--- config.mk ---
export PLATFORM = asap7
export DESIGN_NAME = fb_write_scheduler
export DESIGN_NICKNAME = d
export VERILOG_FILES = /design/src/rtl/fb_write_scheduler.sv
export SDC_FILE = /design/constraint.sdc
export NUM_CORES = 1
export LEC_CHECK = 0
export BUFFER_PORTS_ARGS = -buffer_cell BUFx2_ASAP7_75t_R
export CORE_ASPECT_RATIO = 2
export CORE_UTILIZATION = 55
export CORNER = WC
export DETAILED_ROUTE_END_ITERATION = 8
export HOLD_SLACK_MARGIN = 3.0
export PLACE_DENSITY = 0.9
export SLEW_MARGIN = 40
export SYNTH_ARGS = -nofsm -noshare
export SYNTH_HDL_FRONTEND = slang
export SYNTH_SLANG_ARGS = --single-unit
--- constraint.sdc ---
# times in ps, capacitances in fF
create_clock -name Clk -period 557 [get_ports Clk]
set_input_delay 167.1 -clock Clk [delete_from_list [all_inputs] [get_ports Clk]]
set_output_delay 167.1 -clock Clk [all_outputs]
set_load 1 [all_outputs]
--- src/rtl/fb_write_scheduler.sv ---
// Single write-port owner for the frameRAM frame buffer: round-robin blue/red trail writes
// plus a full-screen clear engine that fills the buffer with the background word.
module fb_write_scheduler #(
  parameter int unsigned WORDS      = 153600,
  parameter logic [15:0] CLEAR_WORD = 16'h0808,
  parameter int unsigned ADDR_W     = 19
) (
  input  logic              Clk,
  input  logic              Reset,
  input  logic              clear_start,
  output logic              clear_busy,
  output logic              clear_done,
  input  logic              blue_req,
  input  logic [ADDR_W-1:0] blue_addr,
  input  logic [15:0]       blue_data,
  output logic              blue_ack,
  input  logic              red_req,
  input  logic [ADDR_W-1:0] red_addr,
  input  logic [15:0]       red_data,
  output logic              red_ack,
  output logic              WE,
  output logic [ADDR_W-1:0] write_address,
  output logic [15:0]       Data_In
);

  localparam logic [ADDR_W-1:0] LAST_ADDR = ADDR_W'(WORDS - 1);

  typedef enum logic {SERVE, CLEAR} state_t;

  state_t            state_q, state_d;
  logic [ADDR_W-1:0] cnt_q, cnt_d;
  logic              last_red_q, last_red_d;
  logic              we_q, we_d;
  logic [ADDR_W-1:0] addr_q, addr_d;
  logic [15:0]       data_q, data_d;
  logic              blue_ack_q, blue_ack_d;
  logic              red_ack_q, red_ack_d;
  logic              busy_q, busy_d;
  logic              done_q, done_d;
  logic              blue_elig, red_elig;
  logic              grant_blue, grant_red;

  always_ff @(posedge Clk) begin
    if (Reset) begin
      state_q    <= SERVE;
      cnt_q      <= '0;
      last_red_q <= 1'b1;
      we_q       <= 1'b0;
      addr_q     <= '0;
      data_q     <= '0;
      blue_ack_q <= 1'b0;
      red_ack_q  <= 1'b0;
      busy_q     <= 1'b0;
      done_q     <= 1'b0;
    end else begin
      state_q    <= state_d;
      cnt_q      <= cnt_d;
      last_red_q <= last_red_d;
      we_q       <= we_d;
      addr_q     <= addr_d;
      data_q     <= data_d;
      blue_ack_q <= blue_ack_d;
      red_ack_q  <= red_ack_d;
      busy_q     <= busy_d;
      done_q     <= done_d;
    end
  end

  // A request still showing its ack was already consumed last cycle, so it is not eligible again.
  always_comb begin
    blue_elig  = blue_req & ~blue_ack_q;
    red_elig   = red_req & ~red_ack_q;
    grant_blue = blue_elig & (~red_elig | last_red_q);
    grant_red  = red_elig & ~grant_blue;
  end

  always_comb begin
    state_d    = state_q;
    cnt_d      = cnt_q;
    last_red_d = last_red_q;
    we_d       = 1'b0;
    addr_d     = addr_q;
    data_d     = data_q;
    blue_ack_d = 1'b0;
    red_ack_d  = 1'b0;
    busy_d     = busy_q;
    done_d     = 1'b0;

    if (clear_start) begin
      state_d = CLEAR;
      cnt_d   = '0;
      busy_d  = 1'b1;
      we_d    = 1'b1;
      addr_d  = '0;
      data_d  = CLEAR_WORD;
    end else if (state_q == CLEAR) begin
      if (cnt_q == LAST_ADDR) begin
        state_d = SERVE;
        busy_d  = 1'b0;
        done_d  = 1'b1;
      end else begin
        cnt_d  = cnt_q + ADDR_W'(1);
        we_d   = 1'b1;
        addr_d = cnt_q + ADDR_W'(1);
        data_d = CLEAR_WORD;
      end
    end else if (grant_blue) begin
      blue_ack_d = 1'b1;
      last_red_d = 1'b0;
      addr_d     = blue_addr;
      data_d     = blue_data;
      we_d       = (blue_addr <= LAST_ADDR);
    end else if (grant_red) begin
      red_ack_d  = 1'b1;
      last_red_d = 1'b1;
      addr_d     = red_addr;
      data_d     = red_data;
      we_d       = (red_addr <= LAST_ADDR);
    end
  end

  assign WE            = we_q;
  assign write_address = addr_q;
  assign Data_In       = data_q;
  assign blue_ack      = blue_ack_q;
  assign red_ack       = red_ack_q;
  assign clear_busy    = busy_q;
  assign clear_done    = done_q;

endmodule

After elaboration in Yosys (flattened, before gate mapping)
Index checks and enable logic that the tools add are counted.
- flip-flop bits (word level): 61
- logic and storage cells: 67
- output and inout port bits: 40
- order comparisons: 2
- add/sub/neg operators: 1
- eq/ne operators: 3
- multiplexer cells: 24
- reductions and logical operators: 14
- bitwise logic cells: 12
- operator list (operator ; number):
    19-bit 2-to-1 mux ; 4
    16-bit 2-to-1 mux ; 4
    19-bit by 18-bit less-or-equal comparator with 1-bit output, second input constant ; 2
    19-bit by 1-bit adder with 19-bit output, second input constant ; 1
    19-bit by 18-bit == test with 1-bit output, second input constant ; 1
    1-bit 2-to-1 mux ; 15
    12-bit 2-to-1 mux ; 1
    2-bit AND reduction ; 4
    1-bit inverter ; 7
    2-bit nonzero test ; 3
    3-bit OR reduction ; 2
    1-bit AND ; 4
    4-bit nonzero test ; 1
    4-bit OR reduction ; 1
    3-bit inequality test, second input constant ; 1
    3-bit AND reduction ; 1
    3-bit nonzero test ; 1
    2-bit inequality test, second input constant ; 1
    2-bit OR reduction ; 1
    1-bit bitwise OR ; 1

Logic depth before layout (Yosys ltp)
Gate-level depths: netlist of run 1.
- depth in word-level cells: 11
- mapped depth: 8
- depth with buffers taken out: 5

Least setup slack after synthesis of run 1
No wires, ideal clock.
- kind: reg-to-reg
- start: register cnt_q[0]
- end: register addr_q[12] (netlist: write_address[12])
- library setup time: 7.9 ps
- path buffers: 3
- cell stages (with the launch flop): 9
- clock period less this slack: 493.3 ps
- path slack: 63.7 ps
- arrival time: 485.4 ps
- path through: DFFHQNx1 > BUFx6f > OR5x1 > OR3x2 > OA31x2 > BUFx6f > OR3x1 > OA211x2 > BUFx6f
- longest elaborated chain between the ends: 3
- elaborated cells on any way between the ends: 6
- ends and longest elaborated chain (what ; line ; source):
    start: declaration ; 31 ; logic [ADDR_W-1:0] cnt_q, cnt_d;
    start signal: assignment ; 57 ; cnt_q <= cnt_d;
    19-bit by 1-bit adder with 19-bit output / 19-bit by 18-bit == test with 1-bit output (equally long branches) ; 104, 97 ;
    19-bit 2-to-1 mux / 2-bit inequality test (equally long branches) ; - ;
    19-bit 2-to-1 mux / 2-bit AND reduction (equally long branches) ; - ;
    end signal: assignment ; 60 ; addr_q <= addr_d;
    end: declaration ; 34 ; logic [ADDR_W-1:0] addr_q, addr_d;
Several ways; a longest one is shown, not always the timed one. The select of a mux whose other input is x is not followed.
A chain may end at the register's enable or synchronous reset.

Final worst setup path of run 1
- start: register cnt_q[2]
- end: register addr_q[10] (netlist: write_address[10])
The elaborated chain is that of the path after synthesis.

==> impl_metrics.py, run 1 <==
metrics = {
    "die": {
        "rows": 52,
        "die_y_um": 16.4,
        "fp.coreArea_um2": 100,
        "die_x_um": 9.19,
        "die_area_um2": 151,
        "initial_core_util_pct": 56.9,
        "num_io_pins": 115,
    },
    "clock_tree": {
        "clock_latency_ps": 92,
        "cts_root_buffer": "BUFx4",
        "cts_tree": "built",
        "cts_hold_buf": 0,
        "cts_setup_buffers": 0,
        "cts_max_level": 3,
        "clk_path_buf_depth": 2,
        "cts_buffers": 9,
        "ctsResizeCount": 0,
        "cts_sinks": 61,
        "clk_pin_slew_ps": 35,
    },
    "sta": {
        "hold_viol": 0,
        "tns_ps": 0,
        "setup_viol": 0,
        "slew_viol_final": 0,
        "rsz0062_at_grt": "no",
        "tightest_slew_ps": 148,
        "period_minus_slack_ps": 504,
        "fin_skew_ps": 7.01,
        "fin_crit_sh_pct": 90.4,
        "relSlewSlack_pct": 53.8,
        "fmax_mhz": 1990,
    },
    "placement": {
        "post-dp-hpwl_um": 1110,
        "place_congestion": 0.567,
        "portBuffers": 114,
    },
    "synth": {
        "yosysWarnings": 1,
        "yosysUniqueCellTypes": 36,
        "synth_fp_nets": 552,
        "syn-cell-area_um2": 56.9,
        "synth_ff_type": "DFFHQNx1",
        "synthCells": 477,
        "ys_seq_area_share_pct": 31.3,
        "synthArstFlopShare_pct": 0,
        "yosys-top-cells-area": "DFFHQNx1 (31%), AND3x1 (7.8%), OA21x2 (6.8%), OA211x2 (6.8%), BUFx2 (6.0%)",
        "yosys.area.top_type": "DFFHQNx1",
        "synth_top_area_share_pct": 31.3,
        "ys_ff_latch": 61,
        "postSynthAreaPerCell_um2": 0.119,
    },
    "detailed_routing": {
        "first_pass_iters": 4,
        "wl_m2_um": 380,
        "wire_per_inst_um": 2.04,
        "routed-via-count": 4765,
        "drc": 0,
        "vias_per_cell": 7.04,
        "route.m3.wl_um": 749,
        "antenna_left": 0,
        "drt_wl_total_um": 1380,
        "drt-initial-drc-count": 69,
        "wl_m4_um": 143,
    },
    "layout": {
        "drive_gt1_share_pct": 48.5,
        "nNetsFinal": 643,
        "area_delta_synth_final_pct": 19.5,
        "fillerInstances": 507,
        "insertedDiodeCount": 0,
    },
    "power_and_ir_drop": {
        "powerDensity_nw_per_um2": 3960,
        "leakage_nw": 854,
        "peakVddDrop_v": 0.00147,
        "power_mw": 0.269,
    },
    "worst_setup_path": {
        "required_ps": 627,
        "r2r_setup_slack_ps": 53,
        "worstSetupStartpointType": "flop",
        "crit_type": "flop to flop",
        "arrival_ps": 573,
        "cp-end-kind": "flop",
        "worstPathMaxFanout": 24,
    },
    "grt": {
        "grt_first_pass_wirelength_um": 2140,
        "track_usage_pct": 11.2,
        "grt_pass1_vias": 4586,
        "grt_max_degree": 36,
        "overflow": 0,
    },
    "run_status": {
        "status": "finished, final reports clean",
    },
    "hold_path": {
        "hp-class": "flop to flop",
    },
    "run": {
        "maxCapViolCount": 0,
    },
}
worst paths after layout:
check                    from                end  cells after the start
min reg2reg  write_address[5]   write_address[5]                      1
min          write_address[5]   write_address[5]                      1
max reg2reg          cnt_q[2]  write_address[10]                      6
max                  cnt_q[2]  write_address[10]                      6
cells in the mapped netlist (3+ instances only):
master	count
AOI211x1	5
OA21x2	38
AND3x1	51
XNOR2x2	4
DFFHQNx1	61
NOR2x1	7
OA211x2	33
AOI22x1	3
OAI21x1	11
AO221x1	3
AOI221x1	3
OR4x1	11
INVx1	54
AO31x2	3
BUFx6f	5
AND2x2	27
BUFx3	3
OR3x1	24
XOR2x2	7
AOI21x1	4
OR2x2	10
AO21x1	33
NAND2x1	12
BUFx2	47
AND4x1	3
where the power goes:
| part | internal, mW | leakage, nW | total, mW | switching, mW |
|---|---|---|---|---|
| clock network | 0.0632 | 45.5 | 0.103 | 0.0397 |
| registers | 0.107 | 161 | 0.109 | 0.00216 |
| logic | 0.0295 | 647 | 0.0569 | 0.0268 |
| total | 0.200 | 854 | 0.269 | 0.0687 |
layout make-up:
type | count | area [um^2] | share of cell area, %
well taps | 104 | 3.03 | 4.46
flip-flops and latches | 61 | 17.8 | 26.1
repair buffers | 135 | 10.1 | 14.9
clock inverters | 2 | 0.175 | 0.257
clock buffers | 14 | 2.23 | 3.28
inverters | 54 | 2.36 | 3.47
multi-input cells | 307 | 32.3 | 47.5
state kept, by name, indices dropped and copies added, names as in the netlist:
name           flops
clear_busy         1
cnt_q             19
clear_done         1
state_q            1
WE                 1
last_red_q         1
write_address     19
blue_ack           1
red_ack            1
Data_In           16
critical path, stage by stage, from the launching register on:
cell	delay (ps)
DFFHQNx1	101
OR5x1	98
NOR3x1	36
AO31x2	97
BUFx2	66
OA22x2	40
OA211x2	40
cells by family after synthesis:
kind of cell | share of synthesized area [%]
buffers and inverters | 11.9
AND/OR/NAND/NOR | 24.0
XOR/XNOR | 3.41
AO/OA/AOI/OAI | 29.4
flip-flops | 31.3
per-stage QoR:
step / util (%) / worst slack [ps] / cells / instance area (um^2) / hold WS [ps]
final: 68.0 / 53.3 / 677 / 68.0 / 90.9
after global routing: 68.0 / 43.6 / 677 / 68.0 / 94.1
after CTS: 68.0 / 56.2 / 677 / 68.0 / 91.3
after detailed placement: 65.6 / 42.6 / 661 / 65.6 / 88.0
after global placement: 65.6 / 51.7 / 661 / 65.6 / 90.0
after floorplan: - / 63.7 / 477 / 56.9 / 86.1
routing by layer:
| layer | global-route usage, % | up-vias | share of wire, % |
|---|---|---|---|
| M7 | 0 | - | 0 |
| M6 | 0 | 0 | 0 |
| M5 | 5.49 | 0 | 7.5 |
| M4 | 3.10 | 91 | 10 |
| M3 | 25.7 | 405 | 54 |
| M2 | 19.7 | 2437 | 28 |
| M1 | - | 1832 | - |
cells in the final DEF (no fill, tap or decap), types with 5 or more instances in the layout:
master and n:
AOI211x1 5, OAI21x1 11, AND3x1 51, OR4x1 11, BUFx2 129, NOR2x1 7
BUFx4 9, AO21x1 33, OR3x1 24, OA211x2 33, NAND2x1 12, DFFHQNx1 61
OA21x2 38, AND2x2 27, OR2x2 10, INVx1 54, XOR2x2 7
No activity file was read; power rests on OpenSTA's default activity.
==> run 2, diff against run 1 <==
--- a/config.mk
+++ b/config.mk
@@ -5,6 +5,7 @@
 export SDC_FILE = /design/constraint.sdc
 export NUM_CORES = 1
 export LEC_CHECK = 0
+export ABC_AREA = 1
 export BUFFER_PORTS_ARGS = -buffer_cell BUFx2_ASAP7_75t_R
 export CORE_ASPECT_RATIO = 2
 export CORE_UTILIZATION = 55
==> impl_metrics.py, run 2 <==
metrics = {
    "worst_setup_path": {
        "cp-end-kind": "flop",
        "required_ps": 625,
        "max_stage_delay_ps": 109,
        "worstSetupStartpointType": "flop",
        "crit_type": "flop to flop",
        "cpMaxStageDelayCell": "DFFHQNx1",
        "crit_family": "simple AND/OR/NAND/NOR gates",
        "cp_cell_sequence": "NOR2x2, NAND2x2, NOR2x2, INVx3, OAI21x1, NAND2x2, BUFx6f, AOI21x1, AOI21x1",
        "worstPathMaxFanout": 13,
        "arrival_ps": 555,
        "critPathBufInv": 2,
    },
    "sta": {
        "hold_viol": 0,
        "slew_viol_final": 0,
        "relSlewSlack_pct": 65.9,
        "tightest_slew_ps": 109,
        "tns_ps": 0,
        "setup_viol": 0,
        "period_minus_slack_ps": 487,
        "fmax_mhz": 2050,
        "rsz0062_at_grt": "no",
        "fin_crit_sh_pct": 87.5,
        "fin_skew_ps": 6.79,
    },
    "clock_tree": {
        "cts_setup_buffers": 0,
        "cts_buffers": 9,
        "cts_max_level": 3,
        "cts_tree": "built",
        "cts_sinks": 61,
        "ctsResizeCount": 0,
        "cts_hold_buf": 0,
        "clk_pin_slew_ps": 30,
        "clock_latency_ps": 91,
        "cts_root_buffer": "BUFx4",
        "clk_path_buf_depth": 2,
    },
    "synth": {
        "synthArstFlopShare_pct": 0,
        "yosysWarnings": 1,
        "yosys-top-cells-count": "NOR2x1 (72), INVx1 (66), DFFHQNx1 (61)",
        "ys_seq_area_share_pct": 30.4,
        "yosys-top-cells-area": "DFFHQNx1 (30%), NOR2x1 (11%), AO21x1 (9.0%), AOI21x1 (6.4%), OAI21x1 (6.2%)",
        "postSynthAreaPerCell_um2": 0.119,
        "synth_top_area_share_pct": 30.4,
        "synth_ff_type": "DFFHQNx1",
        "ys_ff_latch": 61,
        "yosys.area.top_type": "DFFHQNx1",
        "yosysUniqueCellTypes": 29,
        "syn-cell-area_um2": 58.6,
        "synth.most_common_cell": "NOR2x1",
        "synth_fp_nets": 569,
        "synthCells": 494,
    },
    "layout": {
        "drive_gt1_share_pct": 36.2,
        "final_cell_mix": "BUFx2 (127), NOR2x1 (72), INVx1 (66)",
        "nNetsFinal": 679,
        "area_delta_synth_final_pct": 19.8,
        "layout_commonest_cell": "BUFx2",
        "insertedDiodeCount": 0,
    },
    "detailed_routing": {
        "wl_m4_um": 113,
        "route.m3.wl_um": 779,
        "drc": 0,
        "routed-via-count": 4591,
        "vias_per_cell": 6.43,
        "wire_per_inst_um": 1.94,
        "first_pass_iters": 4,
        "wl_m2_um": 406,
        "antenna_left": 0,
        "drt-initial-drc-count": 64,
        "drt_wl_total_um": 1390,
    },
    "power_and_ir_drop": {
        "p_switching_mw": 0.0759,
        "combPwrFrac_pct": 28.1,
        "power_mw": 0.252,
        "peakVddDrop_v": 0.00111,
        "seqPwrFrac_pct": 44.5,
        "switching_share_pct": 30.1,
        "powerDensity_nw_per_um2": 3600,
        "p_int_mw": 0.176,
        "leakage_nw": 802,
        "power_frac_clock_pct": 27.5,
    },
    "die": {
        "initial_core_util_pct": 56.5,
        "die_x_um": 9.30,
        "die_area_um2": 154,
        "num_io_pins": 115,
        "die_y_um": 16.6,
        "rows": 53,
        "fp.coreArea_um2": 104,
    },
    "run_status": {
        "status": "finished, final reports clean",
    },
    "grt": {
        "grt_first_pass_wirelength_um": 2210,
        "grt_pass1_vias": 4557,
        "track_usage_pct": 11.3,
        "overflow": 0,
        "grt_max_degree": 43,
    },
    "placement": {
        "place_congestion": 0.563,
        "post-dp-hpwl_um": 1130,
        "portBuffers": 114,
    },
    "hold_path": {
        "hp-class": "flop to flop",
    },
    "run": {
        "maxCapViolCount": 0,
    },
}
-- run 2: cell type report --
class | count | area (um^2)
fill | 524 | 33.4
sequential | 61 | 17.8
multi-input combinational | 331 | 34.4
inverter | 69 | 3.08
timing repair buffer | 132 | 10.2
clock buffer | 14 | 1.41
clock inverter | 1 | 0.0729
tap | 106 | 3.09
-- run 2: through the flow --
step | hold slack (ps) | utilization (%) | std cells | setup slack (ps) | cell area [um^2]
2_1_floorplan | 95.0 | - | 494 | 83.8 | 58.6
3_3_place_gp | 97.3 | 65.9 | 697 | 46.7 | 68.3
5_1_grt | 101 | 67.7 | 714 | 47.2 | 70.1
6_report | 98.3 | 67.7 | 714 | 69.6 | 70.1
4_1_cts | 98.0 | 67.4 | 712 | 71.4 | 69.8
3_5_place_dp | 97.0 | 65.9 | 697 | 41.2 | 68.3
-- run 2: cell families after synthesis --
group	synth area share, %
and+or+nand+nor	25.0
xor gates and xnor gates	2.74
buffers and inverters	10.8
DFF	30.4
AOI/OAI and AO/OA	31.0
-- run 2: path summary, 6_finish.rpt --
kind	startpoint	end	slack (ps)	depth (start not counted)
setup / recovery	cnt_q[0]	Data_In[3]	70	9
hold / removal	Data_In[10]	Data_In[10]	98	2
setup reg to reg	cnt_q[0]	Data_In[3]	70	9
hold reg to reg	Data_In[10]	Data_In[10]	98	2
-- run 2: power groups by stage --
stage | Combinational, mW | Clock [mW] | Sequential [mW]
final | 0.0708 | 0.0693 | 0.112
after global placement | 0.0689 | 0 | 0.116
after global routing | 0.0739 | 0.0729 | 0.112
after floorplan | 0.0550 | 0 | 0.115
after CTS | 0.0701 | 0.0695 | 0.112
after detailed placement | 0.0699 | 0 | 0.116
-- run 2: worst register-to-register path, delay by kind of cell, from the launching register on --
family                 cells  stage delay [ps]
buffers and inverters      2               82
AOI/OAI and AO/OA          3               80
and+or+nand+nor            4              195
DFF                        1              109
-- run 2: layer usage --
metal  up-vias  track usage (%)  part of all wire (%)
M4          91             3.30                   8.2
M5           0             4.65                   6.2
M2        2394             19.8                    29
M3         282             26.3                    56
M6           0                0                     0
M1        1824                -                     -
M7           -                0                     0
